This design was run with a modified .lib file in place of the original IHP SG13G2 PDK's. Gate delays, capacitances and power were changed (see the excerpt below), so these are not the results of the original IHP SG13G2. The PDK's .lef, .gds and wire RC files are unchanged.

===== config.mk =====
export PLATFORM = ihp-sg13g2
export DESIGN_NAME = cam_param
export DESIGN_NICKNAME = d
export VERILOG_FILES = /design/src/rtl/cam_pkg.sv /design/src/rtl/cam_prio_enc.sv /design/src/rtl/cam_param.sv
export SDC_FILE = /design/constraint.sdc
export NUM_CORES = 2
export LEC_CHECK = 0
export BUFFER_PORTS_ARGS = -buffer_cell sg13g2_buf_2
export CORE_AREA = 24 24 577 580
export DETAILED_ROUTE_END_ITERATION = 12
export DIE_AREA = 0 0 601 604
export LIB_FILES = /design/modified/sg13g2_stdcell_typ_1p20V_25C.lib
export PLACE_DENSITY = 0.67
export SYNTH_ARGS = -nofsm -noshare
export SYNTH_HDL_FRONTEND = slang
export SYNTH_SLANG_ARGS = --single-unit
export TNS_END_PERCENT = 1

===== constraint.sdc =====
create_clock -name clk -period 5.2 [get_ports clk]
set_clock_uncertainty 0.1 [all_clocks]
set_input_delay 0.26 -clock clk [delete_from_list [all_inputs] [get_ports clk]]
set_output_delay 0.26 -clock clk [all_outputs]
set_load 0.05 [all_outputs]

===== src/rtl/cam_pkg.sv =====
// ---------------------------------------------------------------------------
// cam_pkg
// Shared definitions for the parametrised CAM (cam_param):
//   CAM_DEPTH_DEF / CAM_WIDTH_DEF : default geometry (32 x 32)
//   CAM_IDX_MAX_W / CAM_VEC_MAX   : widest index / match vector supported (256 entries)
//   cam_search_rsp_t              : registered search response {valid, multi, index}
//   first_one()                   : lowest set bit of a match vector, bit 0 wins
// ---------------------------------------------------------------------------
package cam_pkg;

    localparam int CAM_DEPTH_DEF  = 32;
    localparam int CAM_WIDTH_DEF  = 32;
    localparam int CAM_IDX_MAX_W  = 8;
    localparam int CAM_VEC_MAX    = 256;

    typedef struct packed {
        logic                     valid;
        logic                     multi;
        logic [CAM_IDX_MAX_W-1:0] index;
    } cam_search_rsp_t;

    // Scanning downwards lets the lowest set bit overwrite any higher one,
    // which gives fixed priority with index 0 highest.
    function automatic logic [CAM_IDX_MAX_W-1:0] first_one(input logic [CAM_VEC_MAX-1:0] vec);
        logic [CAM_IDX_MAX_W-1:0] idx;
        idx = '0;
        for (int i = CAM_VEC_MAX - 1; i >= 0; i--) begin
            if (vec[i]) idx = CAM_IDX_MAX_W'(i);
        end
        return idx;
    endfunction

endpackage


===== src/rtl/cam_prio_enc.sv =====
// ---------------------------------------------------------------------------
// cam_prio_enc
// Combinational priority encoder for the CAM match vector.
//   match_i [N]          : one bit per entry that matched the key
//   hit_o                : at least one bit set
//   multi_o              : two or more bits set
//   index_o [$clog2(N)]  : lowest set bit (0 when nothing is set)
// ---------------------------------------------------------------------------
module cam_prio_enc
    import cam_pkg::*;
#(
    parameter int N = 32
) (
    input  logic [N-1:0]         match_i,
    output logic                 hit_o,
    output logic                 multi_o,
    output logic [$clog2(N)-1:0] index_o
);

    localparam int IW = $clog2(N);

    logic [CAM_VEC_MAX-1:0] match_ext;

    always_comb begin
        match_ext          = '0;
        match_ext[N-1:0]   = match_i;
    end

    assign hit_o   = |match_i;
    // Clearing the lowest set bit leaves something only if a second bit was set.
    assign multi_o = |(match_i & (match_i - N'(1)));
    assign index_o = IW'(first_one(match_ext));

endmodule


===== src/rtl/cam_param.sv =====
// ---------------------------------------------------------------------------
// cam_param
// Parametrised content-addressable memory with per-entry valid bits,
// explicit invalidate and a priority-encoded, registered search.
//
// Parameters: DEPTH (entries, power of two 2..256), WIDTH (1..128),
//             IDX_W = $clog2(DEPTH) (derived).
// Ports:
//   clk, rst (asynchronous, active-low)
//   read_i / read_index_i                   -> read_valid_o, read_value_o (1 cycle)
//   write_i / write_index_i / write_data_i  : sets entry valid
//   inval_i / inval_index_i                 : clears entry valid
//   search_i / search_data_i                -> search_valid_o, search_index_o,
//                                              search_multi_o (1 cycle)
//   count_o (valid entries), full_o (count_o == DEPTH, advisory only)
//
// Build option CAM_PARAM_MASK_EN adds search_mask_i: a 1 bit makes that
// key bit don't-care during the search.
// ---------------------------------------------------------------------------
module cam_param
    import cam_pkg::*;
#(
    parameter int  DEPTH = CAM_DEPTH_DEF,
    parameter int  WIDTH = CAM_WIDTH_DEF,
    localparam int IDX_W = $clog2(DEPTH)
) (
    input  logic             clk,
    input  logic             rst,
    input  logic             read_i,
    input  logic [IDX_W-1:0] read_index_i,
    input  logic             write_i,
    input  logic [IDX_W-1:0] write_index_i,
    input  logic [WIDTH-1:0] write_data_i,
    input  logic             inval_i,
    input  logic [IDX_W-1:0] inval_index_i,
    input  logic             search_i,
    input  logic [WIDTH-1:0] search_data_i,
`ifdef CAM_PARAM_MASK_EN
    input  logic [WIDTH-1:0] search_mask_i,
`endif
    output logic             read_valid_o,
    output logic [WIDTH-1:0] read_value_o,
    output logic             search_valid_o,
    output logic [IDX_W-1:0] search_index_o,
    output logic             search_multi_o,
    output logic [IDX_W:0]   count_o,
    output logic             full_o
);

    logic [WIDTH-1:0] data_q [DEPTH];
    logic [DEPTH-1:0] valid_q, valid_d;
    logic [IDX_W:0]   count_q, count_d;
    logic             read_valid_q, read_valid_d;
    logic [WIDTH-1:0] read_value_q, read_value_d;
    cam_search_rsp_t  rsp_q, rsp_d;

    logic [DEPTH-1:0] match;
    logic             enc_hit, enc_multi;
    logic [IDX_W-1:0] enc_index;
    logic             cnt_inc, cnt_dec;
    logic [WIDTH-1:0] care_mask;

`ifdef CAM_PARAM_MASK_EN
    assign care_mask = ~search_mask_i;
`else
    assign care_mask = '1;
`endif

    // Match is taken from the registered array, so a same-cycle write is
    // not visible to the search (read-old).
    always_comb begin
        match = '0;
        for (int i = 0; i < DEPTH; i++) begin
            match[i] = valid_q[i] && (((data_q[i] ^ search_data_i) & care_mask) == '0);
        end
    end

    cam_prio_enc #(.N(DEPTH)) u_prio_enc (
        .match_i (match),
        .hit_o   (enc_hit),
        .multi_o (enc_multi),
        .index_o (enc_index)
    );

    // Invalidate is applied first so a write to the same index wins.
    // The decrement is suppressed when the same entry is also written,
    // since the entry stays valid.
    always_comb begin
        valid_d = valid_q;
        if (inval_i) valid_d[inval_index_i] = 1'b0;
        if (write_i) valid_d[write_index_i] = 1'b1;

        cnt_inc = write_i && !valid_q[write_index_i];
        cnt_dec = inval_i && valid_q[inval_index_i] &&
                  !(write_i && (write_index_i == inval_index_i));
        count_d = count_q;
        if (cnt_inc && !cnt_dec) count_d = count_q + 1'b1;
        if (cnt_dec && !cnt_inc) count_d = count_q - 1'b1;
    end

    // Read and search responses; value/index hold when the port is idle.
    always_comb begin
        read_valid_d = 1'b0;
        read_value_d = read_value_q;
        if (read_i) begin
            read_valid_d = valid_q[read_index_i];
            read_value_d = valid_q[read_index_i] ? data_q[read_index_i] : '0;
        end

        rsp_d       = rsp_q;
        rsp_d.valid = 1'b0;
        rsp_d.multi = 1'b0;
        if (search_i) begin
            rsp_d.valid = enc_hit;
            rsp_d.multi = enc_hit && enc_multi;
            rsp_d.index = '0;
            if (enc_hit) rsp_d.index[IDX_W-1:0] = enc_index;
        end
    end

    // The data array deliberately has no reset; the valid bits guard it.
    always_ff @(posedge clk) begin
        if (write_i) data_q[write_index_i] <= write_data_i;
    end

    always_ff @(posedge clk or negedge rst) begin
        if (!rst) begin
            valid_q      <= '0;
            count_q      <= '0;
            read_valid_q <= 1'b0;
            read_value_q <= '0;
            rsp_q        <= '0;
        end else begin
            valid_q      <= valid_d;
            count_q      <= count_d;
            read_valid_q <= read_valid_d;
            read_value_q <= read_value_d;
            rsp_q        <= rsp_d;
        end
    end

    assign read_valid_o   = read_valid_q;
    assign read_value_o   = read_value_q;
    assign search_valid_o = rsp_q.valid;
    assign search_multi_o = rsp_q.multi;
    assign search_index_o = IDX_W'(rsp_q.index);
    assign count_o        = count_q;
    assign full_o         = (count_q == (IDX_W + 1)'(DEPTH));

endmodule


===== ihp-sg13g2_excerpts/config.mk =====
# From ihp-sg13g2/config.mk (excerpt)
# The design's config.mk overrides what is set with ?=.
export DONT_USE_CELLS += \
sg13g2_lgcp_1 \
sg13g2_sighold \
sg13g2_slgcp_1 \
sg13g2_dfrbp_2
export CORE_MARGIN ?= 17.5
export PLACE_DENSITY ?= 0.65
export MIN_ROUTING_LAYER    ?= Metal2
export MAX_ROUTING_LAYER    ?= Metal5

===== ihp-sg13g2_excerpts/tech.lef =====
# From ihp-sg13g2/lef/sg13g2_tech.lef (excerpt)
LAYER Metal2
  TYPE ROUTING ;
  DIRECTION VERTICAL ;
  PITCH 0.48 ;
  WIDTH 0.20 ;
END Metal2
LAYER Metal3
  TYPE ROUTING ;
  DIRECTION HORIZONTAL ;
  PITCH 0.42 ;
  WIDTH 0.20 ;
END Metal3
LAYER Metal4
  TYPE ROUTING ;
  DIRECTION VERTICAL ;
  PITCH 0.48 ;
  WIDTH 0.20 ;
END Metal4
LAYER Metal5
  TYPE ROUTING ;
  DIRECTION HORIZONTAL ;
  PITCH 0.42 ;
  WIDTH 0.20 ;
END Metal5
# From ihp-sg13g2/lef/sg13g2_stdcell.lef (excerpt)
SITE CoreSite
  CLASS CORE ;
  SIZE 0.48 BY 3.78 ;
END CoreSite

===== ihp-sg13g2_excerpts/setRC.tcl =====
# From ihp-sg13g2/setRC.tcl (excerpt)
# Resistance in kohm and capacitance in pF, per um of wire. Final timing uses extracted values instead.
set_layer_rc -layer Metal2 -resistance 2.53519E-03 -capacitance 1.69121E-04
set_layer_rc -layer Metal3 -resistance 1.54329E-03 -capacitance 1.82832E-04
set_layer_rc -layer Metal4 -resistance 6.31424E-04 -capacitance 1.66454E-04
set_layer_rc -layer Metal5 -resistance 6.84051E-04 -capacitance 8.57431E-05
set_wire_rc -signal -resistance 2.07259E-03 -capacitance 1.73072E-04
set_wire_rc -clock -resistance 2.48603E-03 -capacitance 1.44812E-04

===== ihp-sg13g2_excerpts/modified/cells.lib =====
/* modified .lib: these are not the original PDK's values */
/* An excerpt, not the whole library; the values are the modified ones that the flow read. Cells:
   for some kinds of gate, the type with the most total area after synthesis. It also covers part of
   the worst setup path after layout. Delay tables are given for some arcs of that path, cut to the
   rows and columns near its slews and loads. Further tables are examples, with their first few
   index points only. Other cells, attributes and tables are omitted. */
/* /design/modified/sg13g2_stdcell_typ_1p20V_25C.lib (modified) */
library (sg13g2_stdcell_typ_1p20V_25C) {
  delay_model : table_lookup;
  capacitive_load_unit (1,pf);
  leakage_power_unit : "1pW";
  time_unit : "1ns";
  voltage_unit : "1V";
  nom_voltage : 1.2;
  power_lut_template (POWER_7x7ds1) {
    variable_1 : input_transition_time;
    variable_2 : total_output_net_capacitance;
  }
  lu_table_template (TIMING_DELAY_7x7ds1) {
    variable_1 : input_net_transition;
    variable_2 : total_output_net_capacitance;
  }
  power_lut_template (passive_POWER_7x1ds1) {
    variable_1 : input_transition_time;
  }
  cell (sg13g2_a21oi_1) {
    area : 9.072;
    pin (Y) {
      direction : "output";
      function : "!((A1*A2)+B1)";
      max_capacitance : 0.3;
      timing () {
        related_pin : "A1";
        timing_sense : negative_unate;
        timing_type : combinational;
        cell_rise (TIMING_DELAY_7x7ds1) {
          index_1 ("0.3294, 0.6408");
          index_2 ("0.001, 0.0234");
          values ( \
            "0.17304, 0.475721", \
            "0.204773, 0.602188" \
          );
        }
      }
    }
    pin (A1) {
      direction : "input";
      capacitance : 0.00283308;
    }
    pin (A2) {
      direction : "input";
      capacitance : 0.00286652;
    }
    pin (B1) {
      direction : "input";
      capacitance : 0.00270559;
    }
  }
  cell (sg13g2_a22oi_1) {
    area : 10.8486;
    cell_leakage_power : 161.083;
    pin (Y) {
      direction : "output";
      function : "!((A1*A2)+(B1*B2))";
      max_capacitance : 0.3;
    }
    pin (A1) {
      direction : "input";
      capacitance : 0.00291739;
    }
    pin (A2) {
      direction : "input";
      capacitance : 0.00290995;
    }
    pin (B1) {
      direction : "input";
      capacitance : 0.0028556;
    }
    pin (B2) {
      direction : "input";
      capacitance : 0.00283447;
    }
  }
  cell (sg13g2_and4_1) {
    area : 14.5152;
    cell_leakage_power : 121.527;
    pin (X) {
      direction : "output";
      function : "(A*B*C*D)";
      max_capacitance : 0.3;
      timing () {
        related_pin : "A";
        timing_sense : positive_unate;
        timing_type : combinational;
        cell_rise (TIMING_DELAY_7x7ds1) {
          index_1 ("0.0186, 0.0966, 0.174");
          index_2 ("0.001, 0.0234, 0.039");
          values ( \
            "0.184328, 0.318573, 0.392393", \
            "0.233053, 0.368409, 0.442098", \
            "0.272848, 0.40969, 0.48387" \
          );
        }
      }
    }
    pin (A) {
      direction : "input";
      capacitance : 0.0020854;
    }
    pin (B) {
      direction : "input";
      capacitance : 0.0021963;
    }
    pin (C) {
      direction : "input";
      capacitance : 0.00219225;
    }
    pin (D) {
      direction : "input";
      capacitance : 0.00219925;
    }
  }
  cell (sg13g2_buf_16) {
    area : 45.36;
    cell_leakage_power : 1565.49;
    pin (X) {
      direction : "output";
      function : "A";
      max_capacitance : 4.8;
    }
    pin (A) {
      direction : "input";
      capacitance : 0.0233584;
    }
  }
  cell (sg13g2_buf_2) {
    area : 9.072;
    pin (X) {
      direction : "output";
      function : "A";
      max_capacitance : 0.6;
      timing () {
        related_pin : "A";
        timing_sense : positive_unate;
        timing_type : combinational;
        cell_rise (TIMING_DELAY_7x7ds1) {
          index_1 ("0.0186, 0.0966, 0.174, 0.3294, 0.6408");
          index_2 ("0.0468, 0.078, 0.1296, 0.216, 0.36");
          values ( \
            "0.175421, 0.236254, 0.336266, 0.503618, 0.781504", \
            "0.228965, 0.289732, 0.389674, 0.556703, 0.835671", \
            "0.264696, 0.325556, 0.425622, 0.59271, 0.871198", \
            "0.319307, 0.379175, 0.478659, 0.645307, 0.923259", \
            "0.399971, 0.459212, 0.5577, 0.723891, 1.00065" \
          );
        }
      }
    }
    pin (A) {
      direction : "input";
      capacitance : 0.00358839;
    }
  }
  cell (sg13g2_dfrbpq_1) {
    area : 48.9888;
    cell_leakage_power : 541.147;
    pin (Q) {
      direction : "output";
      function : "IQ";
      max_capacitance : 0.3;
      timing () {
        related_pin : "CLK";
        timing_sense : non_unate;
        timing_type : rising_edge;
        cell_rise (TIMING_DELAY_7x7ds1) {
          index_1 ("0.0186, 0.0966, 0.174");
          index_2 ("0.001, 0.0234, 0.039");
          values ( \
            "0.189138, 0.268083, 0.320495", \
            "0.234598, 0.314239, 0.366792", \
            "0.265658, 0.345152, 0.397692" \
          );
        }
      }
    }
    pin (CLK) {
      direction : "input";
      capacitance : 0.00285277;
      internal_power () {
        rise_power (passive_POWER_7x1ds1) {
          index_1 ("0.0186, 0.0966, 0.174");
          values ( \
            "0.0220936, 0.021321, 0.0213738" \
          );
        }
      }
    }
    pin (D) {
      direction : "input";
      capacitance : 0.00146221;
    }
    pin (RESET_B) {
      direction : "input";
      capacitance : 0.00523926;
    }
    ff (IQ,IQN) {
      clear : "RESET_B'";
      clocked_on : "CLK";
      next_state : "D";
    }
  }
  cell (sg13g2_inv_1) {
    area : 5.4432;
    cell_leakage_power : 36.5419;
    pin (Y) {
      direction : "output";
      function : "!(A)";
      max_capacitance : 0.3;
      timing () {
        related_pin : "A";
        timing_sense : negative_unate;
        timing_type : combinational;
        cell_rise (TIMING_DELAY_7x7ds1) {
          index_1 ("0.0186, 0.0966");
          index_2 ("0.001, 0.0234, 0.039");
          values ( \
            "0.0215929, 0.0891417, 0.134544", \
            "0.0418251, 0.133748, 0.180959" \
          );
        }
      }
    }
    pin (A) {
      direction : "input";
      capacitance : 0.00329757;
    }
  }
  cell (sg13g2_mux2_1) {
    area : 18.144;
    cell_leakage_power : 275.9;
    pin (X) {
      direction : "output";
      function : "(!S*A0)+(S*A1)";
      max_capacitance : 0.3;
      timing () {
        related_pin : "A0";
        timing_sense : positive_unate;
        timing_type : combinational;
        cell_rise (TIMING_DELAY_7x7ds1) {
          index_1 ("0.0186, 0.0966");
          index_2 ("0.001, 0.0234");
          values ( \
            "0.122865, 0.232691", \
            "0.178094, 0.288438" \
          );
        }
      }
      internal_power () {
        related_pin : "S";
        rise_power (POWER_7x7ds1) {
          index_1 ("0.0186, 0.0966");
          index_2 ("0.001, 0.0234, 0.039");
          values ( \
            "0.0158843, 0.0165504, 0.0165985", \
            "0.0157245, 0.0163568, 0.016459" \
          );
        }
      }
    }
    pin (A0) {
      direction : "input";
      capacitance : 0.00247469;
    }
    pin (A1) {
      direction : "input";
      capacitance : 0.0025673;
    }
    pin (S) {
      direction : "input";
      capacitance : 0.00449478;
    }
  }
  cell (sg13g2_nand4_1) {
    area : 10.8864;
    cell_leakage_power : 64.1003;
    pin (Y) {
      direction : "output";
      function : "!(A*B*C*D)";
      max_capacitance : 0.3;
      timing () {
        related_pin : "A";
        timing_sense : negative_unate;
        timing_type : combinational;
        cell_fall (TIMING_DELAY_7x7ds1) {
          index_1 ("0.0966, 0.174, 0.3294");
          index_2 ("0.001, 0.0234, 0.039");
          values ( \
            "0.104105, 0.336876, 0.490581", \
            "0.127129, 0.378431, 0.533104", \
            "0.160081, 0.45353, 0.615897" \
          );
        }
      }
    }
    pin (A) {
      direction : "input";
      capacitance : 0.00356008;
    }
    pin (B) {
      direction : "input";
      capacitance : 0.00373282;
    }
    pin (C) {
      direction : "input";
      capacitance : 0.00375605;
    }
    pin (D) {
      direction : "input";
      capacitance : 0.00371918;
    }
  }
  cell (sg13g2_nor3_1) {
    area : 9.072;
    pin (Y) {
      direction : "output";
      function : "!(A+B+C)";
      max_capacitance : 0.3;
      timing () {
        related_pin : "B";
        timing_sense : negative_unate;
        timing_type : combinational;
        cell_fall (TIMING_DELAY_7x7ds1) {
          index_1 ("0.174, 0.3294");
          index_2 ("0.001, 0.0234, 0.039");
          values ( \
            "0.111362, 0.24758, 0.313005", \
            "0.144261, 0.3305, 0.414005" \
          );
        }
      }
    }
    pin (A) {
      direction : "input";
      capacitance : 0.00340241;
    }
    pin (B) {
      direction : "input";
      capacitance : 0.00341515;
    }
    pin (C) {
      direction : "input";
      capacitance : 0.0032756;
    }
  }
  cell (sg13g2_nor4_1) {
    area : 10.8864;
    cell_leakage_power : 82.8023;
    pin (Y) {
      direction : "output";
      function : "!(A+B+C+D)";
      max_capacitance : 0.3;
    }
    pin (A) {
      direction : "input";
      capacitance : 0.00337503;
    }
    pin (B) {
      direction : "input";
      capacitance : 0.00339339;
    }
    pin (C) {
      direction : "input";
      capacitance : 0.00335873;
    }
    pin (D) {
      direction : "input";
      capacitance : 0.00320083;
    }
  }
  cell (sg13g2_o21ai_1) {
    area : 9.072;
    cell_leakage_power : 87.3816;
    pin (Y) {
      direction : "output";
      function : "!((A1+A2)*B1)";
      max_capacitance : 0.3;
      timing () {
        related_pin : "A1";
        timing_sense : negative_unate;
        timing_type : combinational;
        cell_rise (TIMING_DELAY_7x7ds1) {
          index_1 ("0.0186, 0.0966");
          index_2 ("0.001, 0.0234");
          values ( \
            "0.062831, 0.210209", \
            "0.0896274, 0.24067" \
          );
        }
      }
    }
    pin (A1) {
      direction : "input";
      capacitance : 0.00441673;
    }
    pin (A2) {
      direction : "input";
      capacitance : 0.00437619;
    }
    pin (B1) {
      direction : "input";
      capacitance : 0.00420462;
    }
  }
  cell (sg13g2_or2_1) {
    area : 9.072;
    pin (X) {
      direction : "output";
      function : "(A+B)";
      max_capacitance : 0.3;
      timing () {
        related_pin : "B";
        timing_sense : positive_unate;
        timing_type : combinational;
        cell_fall (TIMING_DELAY_7x7ds1) {
          index_1 ("0.174, 0.3294");
          index_2 ("0.001, 0.0234");
          values ( \
            "0.133613, 0.197414", \
            "0.165026, 0.231695" \
          );
        }
      }
    }
    pin (A) {
      direction : "input";
      capacitance : 0.00239469;
    }
    pin (B) {
      direction : "input";
      capacitance : 0.00222821;
    }
  }
  cell (sg13g2_or4_1) {
    area : 14.5152;
    cell_leakage_power : 117.904;
    pin (X) {
      direction : "output";
      function : "(A+B+C+D)";
      max_capacitance : 0.3;
    }
    pin (A) {
      direction : "input";
      capacitance : 0.00251021;
    }
    pin (B) {
      direction : "input";
      capacitance : 0.00242224;
    }
    pin (C) {
      direction : "input";
      capacitance : 0.00239046;
    }
    pin (D) {
      direction : "input";
      capacitance : 0.00231082;
    }
  }
  cell (sg13g2_tiehi) {
    area : 7.2576;
    cell_leakage_power : 65.034;
    pin (L_HI) {
      direction : "output";
      function : "1";
    }
  }
  cell (sg13g2_xnor2_1) {
    area : 14.5152;
    cell_leakage_power : 146.075;
    pin (Y) {
      direction : "output";
      function : "!(A^B)";
      max_capacitance : 0.3;
      internal_power () {
        related_pin : "B";
        rise_power (POWER_7x7ds1) {
          index_1 ("0.0186, 0.0966, 0.174");
          index_2 ("0.001, 0.0234, 0.039");
          values ( \
            "0.0149548, 0.0148926, 0.0145533", \
            "0.0143208, 0.0146172, 0.0145452", \
            "0.0143313, 0.0146434, 0.0145401" \
          );
        }
      }
    }
    pin (A) {
      direction : "input";
      capacitance : 0.00550935;
    }
    pin (B) {
      direction : "input";
      capacitance : 0.00498654;
    }
  }
  cell (sg13g2_xor2_1) {
    area : 14.5152;
    pin (X) {
      direction : "output";
      function : "(A^B)";
      max_capacitance : 0.3;
      timing () {
        related_pin : "A";
        timing_sense : non_unate;
        timing_type : combinational;
        cell_fall (TIMING_DELAY_7x7ds1) {
          index_1 ("0.174, 0.3294, 0.6408");
          index_2 ("0.001, 0.0234");
          values ( \
            "0.110794, 0.250403", \
            "0.142559, 0.314405", \
            "0.185617, 0.414742" \
          );
        }
      }
    }
    pin (A) {
      direction : "input";
      capacitance : 0.00563036;
    }
    pin (B) {
      direction : "input";
      capacitance : 0.0050329;
    }
  }
}

# results with the modified .lib
**Word level (Yosys, flattened, before mapping)**

Memory sizes are Yosys's and may differ from the RTL's.
Index checks and enable logic that the tools add are counted.
Widths: inputs -> output; s select.

- Bits in writable memories: 1024
- Memories: 1
- Register bits after elaboration: 78
- Bits of input ports: 85

- Eq/ne operators: 2
- Bitwise logic cells: 36
- Reductions and logical operators: 80
- Multiplexer cells: 52
- Add/subtract/negate cells: 3
- Magnitude comparators: 5

Memory list:

| name | words | width | rd ports | clocked after Yosys merged registers in | wr ports | RTL line | source |
|---|---|---|---|---|---|---|---|
| data_q | 32 | 32 | 33 | 0 | 1 | cam_param.sv:50 | `logic [WIDTH-1:0] data_q [DEPTH];` |

Operators with widths:

| kind | count |
|---|---|
| $logic_not 32->1 | 32 |
| $xor 32x32->32 | 32 |
| $mux 5 | 33 |
| $mux 32 | 3 |
| $and 32x32->32 | 2 |
| $reduce_or 32->1 | 2 |
| $logic_and 1x1->1 | 41 |
| $not 32->32 | 1 |
| $or 32x32->32 | 1 |
| $sub 32x1->32 const B | 1 |
| $lt 5x6->1 const B | 3 |
| $bmux 1 s5 | 3 |
| $mux 6 | 2 |
| $demux 1 s5 | 2 |
| $ge 5x1->1 const B | 2 |
| $mux 10 | 1 |
| $mux 1 | 8 |
| $add 6x1->6 const B | 1 |
| $eq 6x6->1 const B | 1 |
| $sub 6x1->6 const B | 1 |
| $eq 5x5->1 | 1 |
| $logic_not 1->1 | 4 |
| $reduce_bool 2->1 | 1 |

**Depth between registers and ports, before layout**

An unclocked memory read counts as a cell.

- Depth in word-level cells: 38
- Depth in mapped cells: 16
- Gate-level depth less buffers: 10

**By module**

Synthesis repeated with hierarchy kept, for this count alone.

- Cells, all modules: 4889
- Area, all modules: 113751.6 sq um

By module, submodules not included:

| module | seq. area each (sq um) | cells each | area each (sq um) | instances |
|---|---|---|---|---|
| cam_param | 53985.7 | 4759 | 112485.3 | 1 |
| cam_prio_enc | 0.0 | 130 | 1266.3 | 1 |

**Least setup slack after synthesis**

No wires, ideal clock.

- Path type: input-to-reg
- Start point: input port search_data_i[16]
- End point: register rsp_q, in the netlist search_multi_o
- Arrival time: 2552 ps
- Slack: 2384 ps
- Data required time: 4936 ps
- Cell stages on the path: 15
- Library setup time: 164 ps
- Cell sequence: buf_8 > buf_16 > xnor2_1 > nand3_1 > nor3_1 > nand4_1 > buf_4 > and4_1 > buf_4 > and4_2 > buf_8 > nand3_1 > a22oi_1 > and4_1 > a21oi_2

RTL lines:

| item | RTL line | source |
|---|---|---|
| from (decl) | cam_param.sv:37 | `input logic [WIDTH-1:0] search_data_i,` |
| to (signal assigned) | cam_param.sv:138 | `rsp_q <= rsp_d;` |
| to (decl) | cam_param.sv:55 | `cam_search_rsp_t rsp_q, rsp_d;` |

**Worst setup path after layout**

- Start point: input port search_data_i[3]
- End point: register rsp_q, in the netlist search_index_o[1]

- Longest elaborated chain between the ends: 36

Ends and longest elaborated chain:

| item | RTL line | source |
|---|---|---|
| $xor 32x32->32 | cam_param.sv:74 | `match[i] = valid_q[i] && (((data_q[i] ^ search_data_i) & care_mask) == '0);` |
| $logic_not 32->1 | cam_param.sv:74 |  |
| $logic_and 1x1->1 | cam_param.sv:74 |  |
| $mux 5 (32 in series) | cam_pkg.sv:28 | `if (vec[i]) idx = CAM_IDX_MAX_W'(i);` |
| $mux 5 * | cam_param.sv:117 | `if (enc_hit) rsp_d.index[IDX_W-1:0] = enc_index;` |

Every way passes the cells marked *; elsewhere a longest branch is shown, timed or not.
A chain may end at the register's enable or synchronous reset.

**The excerpt's cells in the synthesized netlist**

Instances and area:

| cell | count | total area (sq um) |
|---|---|---|
| dfrbpq_1 | 1102 | 53985.7 |
| mux2_1 | 1050 | 19051.2 |
| xnor2_1 | 597 | 8665.6 |
| xor2_1 | 402 | 5835.1 |
| buf_16 | 71 | 3220.6 |
| nand4_1 | 253 | 2754.3 |
| nor4_1 | 191 | 2079.3 |
| o21ai_1 | 89 | 807.4 |
| nor3_1 | 70 | 635.0 |
| buf_2 | 55 | 499.0 |
| a22oi_1 | 42 | 455.6 |
| inv_1 | 64 | 348.4 |
| and4_1 | 18 | 261.3 |
| or4_1 | 16 | 232.2 |
| a21oi_1 | 20 | 181.4 |
| or2_1 | 7 | 63.5 |
| tiehi | 1 | 7.3 |
| other types (24) | 1328 | 22436.9 |
| total | 5376 | 121519.7 |

**Cell delays on the worst setup path of the routed design**

With extracted wires. A load is pins plus wire; the timer also models wire resistance, so a delay can differ from the table's value at that load.

- Path type: input-to-reg
- Input arrival: 0.2600 ns

Arcs:

| cell | timing arc | edge in and out | input wire delay (ns) | slew at the input (ns) | fanout | load capacitance (pF) | arc delay (ns) | output arrival (ns) |
|---|---|---|---|---|---|---|---|---|
| buf_2 | A -> X | rise -> rise | 0.0001 | 0.0002 | 8 | 0.1529 | 0.3540 | 0.6140 |
| buf_1 | A -> X | rise -> rise | 0.0171 | 0.4409 | 6 | 0.0467 | 0.3939 | 1.0250 |
| buf_1 | A -> X | rise -> rise | 0.0003 | 0.2727 | 4 | 0.0456 | 0.3504 | 1.3757 |
| buf_2 | A -> X | rise -> rise | 0.0021 | 0.2659 | 7 | 0.0759 | 0.3506 | 1.7284 |
| xor2_1 | A -> X | rise -> fall | 0.0055 | 0.2240 | 2 | 0.0189 | 0.2406 | 1.9745 |
| nor4_1 | A -> Y | fall -> rise | 0.0004 | 0.1775 | 1 | 0.0044 | 0.3122 | 2.2872 |
| nand4_1 | A -> Y | rise -> fall | 0.0000 | 0.2567 | 1 | 0.0095 | 0.2480 | 2.5352 |
| nor4_1 | A -> Y | fall -> rise | 0.0001 | 0.2070 | 2 | 0.0256 | 0.7202 | 3.2556 |
| a21oi_1 | B1 -> Y | rise -> fall | 0.0002 | 0.7332 | 1 | 0.0318 | 0.5681 | 3.8238 |
| a21oi_1 | A1 -> Y | fall -> rise | 0.0011 | 0.4271 | 1 | 0.0071 | 0.2730 | 4.0979 |
| nor3_1 | B -> Y | rise -> fall | 0.0001 | 0.1980 | 1 | 0.0221 | 0.2516 | 4.3496 |
| or2_1 | B -> X | fall -> fall | 0.0008 | 0.2471 | 1 | 0.0022 | 0.1519 | 4.5023 |

- Arrival time: 4.5023 ns
- Data required time: 5.6608 ns
- Slack: 1.1585 ns

# results with the modified .lib
==> key figures <==
Logic synthesis
  – Most used DFF post-synth: dfrbpq_1
  – Register bit count reported by yosys: 1102
  – Yosys warning count: 1
  – Share of the synthesized area in the top cell type: 0.444
  – Yosys top cell by area: dfrbpq_1
  – Avg Synthesized Cell Area: 22.6 um^2
  – Synth top area cells: dfrbpq_1, mux2_1, mux4_1
  – Post-Syn Instances: 5376
  – Most frequent cell after synthesis: dfrbpq_1
  – Unique masters post-synth: 41
  – Synthesized area: 122000 um^2
  – Seq/Total Area, Yosys: 0.444
  – Top post-synthesis cells by count: dfrbpq_1, mux2_1, xnor2_1, xor2_1, buf_1

Finish
  – Util after Layout: 0.448
  – Share of cells above drive strength 1: 0.0650
  – Cell area after layout: 137000 um^2
  – Post-layout net count: 6936
  – Area Overhead vs Synth: 12.5%

Run status
  – Failing checks: max-fanout violations
  – Outcome: complete, but fails checks

Global routing
  – First-pass GRT wire length: 511 mm
  – Initial antenna violation count: 11
  – GRT Residual Overflow: 0
  – Largest net degree at the start of global routing: 17
  – Vias in the first global route: 49900
  – Tot GR Track Use: 0.133

Hold path
  – Min-delay worst type: in2reg

Power
  – Pwr Total: 46300 uW
  – Leak pwr: 12.7 uW
  – Pwr dens: 338 nW/um^2
  – Worst IR drop on VDD: 0.00707 V

Floorplanning
  – Core Rows: 146
  – Die area: 363000 um^2
  – Tap cells: 0
  – Die Ht: 604 um
  – I/O pin cnt: 132
  – Die W: 601 um
  – Core Footprint: 305000 um^2
  – Initial Utilization: 0.398

STA
  – Final Setup Violations: 0
  – Tmin final: 4.04 ns
  – Slew Viols, Final: 0
  – Worst slew pin tran: 1.41 ns
  – Rel. slew slack: 0.437
  – Final setup TNS: 0 ns
  – Worst Slack Setup Final: 1.16 ns
  – Period utilization: 0.777
  – Pins over their fanout limit: 2
  – RSZ-0062 raised after global routing: false
  – Final hold violation count: 0
  – Fmax: 247 MHz

Clock network
  – Clk Latency, worst-skew pair: 0.72 ns
  – CTS resizes: 0
  – Inserted Clock Buffers: 187
  – Hold-fix buffer count after cts: 36
  – Clock Sinks: 1102
  – Root buf cell: buf_16
  – Clock transition at the registers of the reported paths: 0.04 ns
  – CTS tree: built
  – # Post-CTS Setup Buffers: 0
  – Clock buffer depth: 4
  – CTS H-Tree Depth: 5

Routing
  – DRT Wirelength: 386 mm
  – Total iterations of the first detailed-routing run: 5
  – Via count: 51100
  – Vias per std cell: 7.45
  – DRC errors left: 0
  – WL per Instance: 56.3 um
  – 1st-iter DRT viols: 5241
  – ANT nets after route: 0

Critical path
  – Critical path startpoint category: input port
  – R2r setup slk: 1.67 ns
  – Crit Path Max Fanout: 8
  – Critical Path AT: 4.50 ns
  – CP Capture Type: flop
  – Worst path required time: 5.66 ns
  – CP Class: in2reg

Run
  – Count of max-cap constraint violations: 0

Placed design
  – HPWL Detailed: 323 mm
  – GP Congestion: 0.706
  – DP Worst Slack: 0.665 ns
  – Buffers on Ports: 131
  – Cell Area, Placed: 127000 um^2
[layout make-up]
class | instances | area, um^2
fill | 17100 | 168000
multi-input combinational | 3647 | 59200
sequential | 1102 | 54000
clock buffer | 197 | 8940
tie | 1024 | 7430
timing repair buffer | 824 | 6840
inverter | 65 | 356
clock inverter | 1 | 7.26
antenna | 1 | 5.44
[cells in the final DEF, fill, tap and decap left out, types with 2 or more instances in the layout]
cell and n:
mux4_1 344, a21o_1 4, buf_2 202, nor4_2 16, inv_2 2, o21ai_1 89, buf_16 197, buf_8 5
xor2_1 402, nor2_1 71, nor3_1 70, nor2_2 2, a221oi_1 4, a22oi_1 42, nand3_1 105, dlygate4sd3_1 37
dfrbpq_1 1102, nand2_2 2, nand4_1 253, nor4_1 191, and3_1 3, xnor2_1 597, inv_1 64, or2_1 7
nor3_2 5, and2_1 25, nand2b_1 139, mux2_1 1050, or3_1 8, buf_1 569, buf_4 11, nand3b_1 19
tiehi 1024, nor2b_1 34, a21oi_1 20, or4_1 16, and4_1 18, nand2_1 107
[per-stage QoR]
stage | instances | hold WS, ns
final | 6861 | 0.198
after global routing | 6860 | 0.0561
after CTS | 6859 | 0.0173
after detailed placement | 6625 | 0.256
after global placement | 6625 | 0.249
after floorplan | 6399 | 0.250
[state kept, by name (all words and copies together) (netlist names)]
name and flops:
data_q 1024, valid_q 32, search_index_o 5, search_multi_o 1, read_valid_o 1, search_valid_o 1
read_value_o 32, count_o 6
[worst max-delay path, stage by stage]
cell     delay (ns)
buf_2          0.35
buf_1          0.39
buf_1          0.35
buf_2          0.35
xor2_1         0.24
nor4_1         0.31
nand4_1        0.25
nor4_1         0.72
a21oi_1        0.57
a21oi_1        0.27
nor3_1         0.25
or2_1          0.15
[report_power, final]
part | switching, uW | internal [uW] | total (uW)
clock network | 3200 | 7820 | 11000
logic | 2770 | 3810 | 6580
registers | 1440 | 27200 | 28700
total | 7420 | 38800 | 46300
[final timing paths]
| kind | startpoint | end | cells past startpoint |
|---|---|---|---|
| setup / recovery | search_data_i[3] | search_index_o[1] | 12 |
| hold / removal | inval_i | valid_q[31] | 4 |
| setup reg to reg | data_q[2][26] | search_multi_o | 10 |
| hold reg to reg | search_index_o[3] | search_index_o[3] | 2 |
| max in group asynchronous | rst | read_value_o[22] | 4 |
| min in group asynchronous | rst | read_value_o[11] | 2 |
[layer usage]
layer   vias up  GRT usage  share of wire  routed length [um]
Metal5        -    0.00412          0.013                5090
Metal4      310     0.0352           0.12               45200
Metal3     3353      0.221           0.46              176000
Metal2    24900      0.281           0.41              160000
Metal1    22600          -              -                   -
[logic make-up after synthesis]
kind of cell / synth area share
buf+inv: 0.0686
flops: 0.444
compound gates: 0.0130
other cells: 0.0000597
mux: 0.265
simple gates: 0.0901
xor+xnor: 0.119
Power figures use the tool's default switching activity.
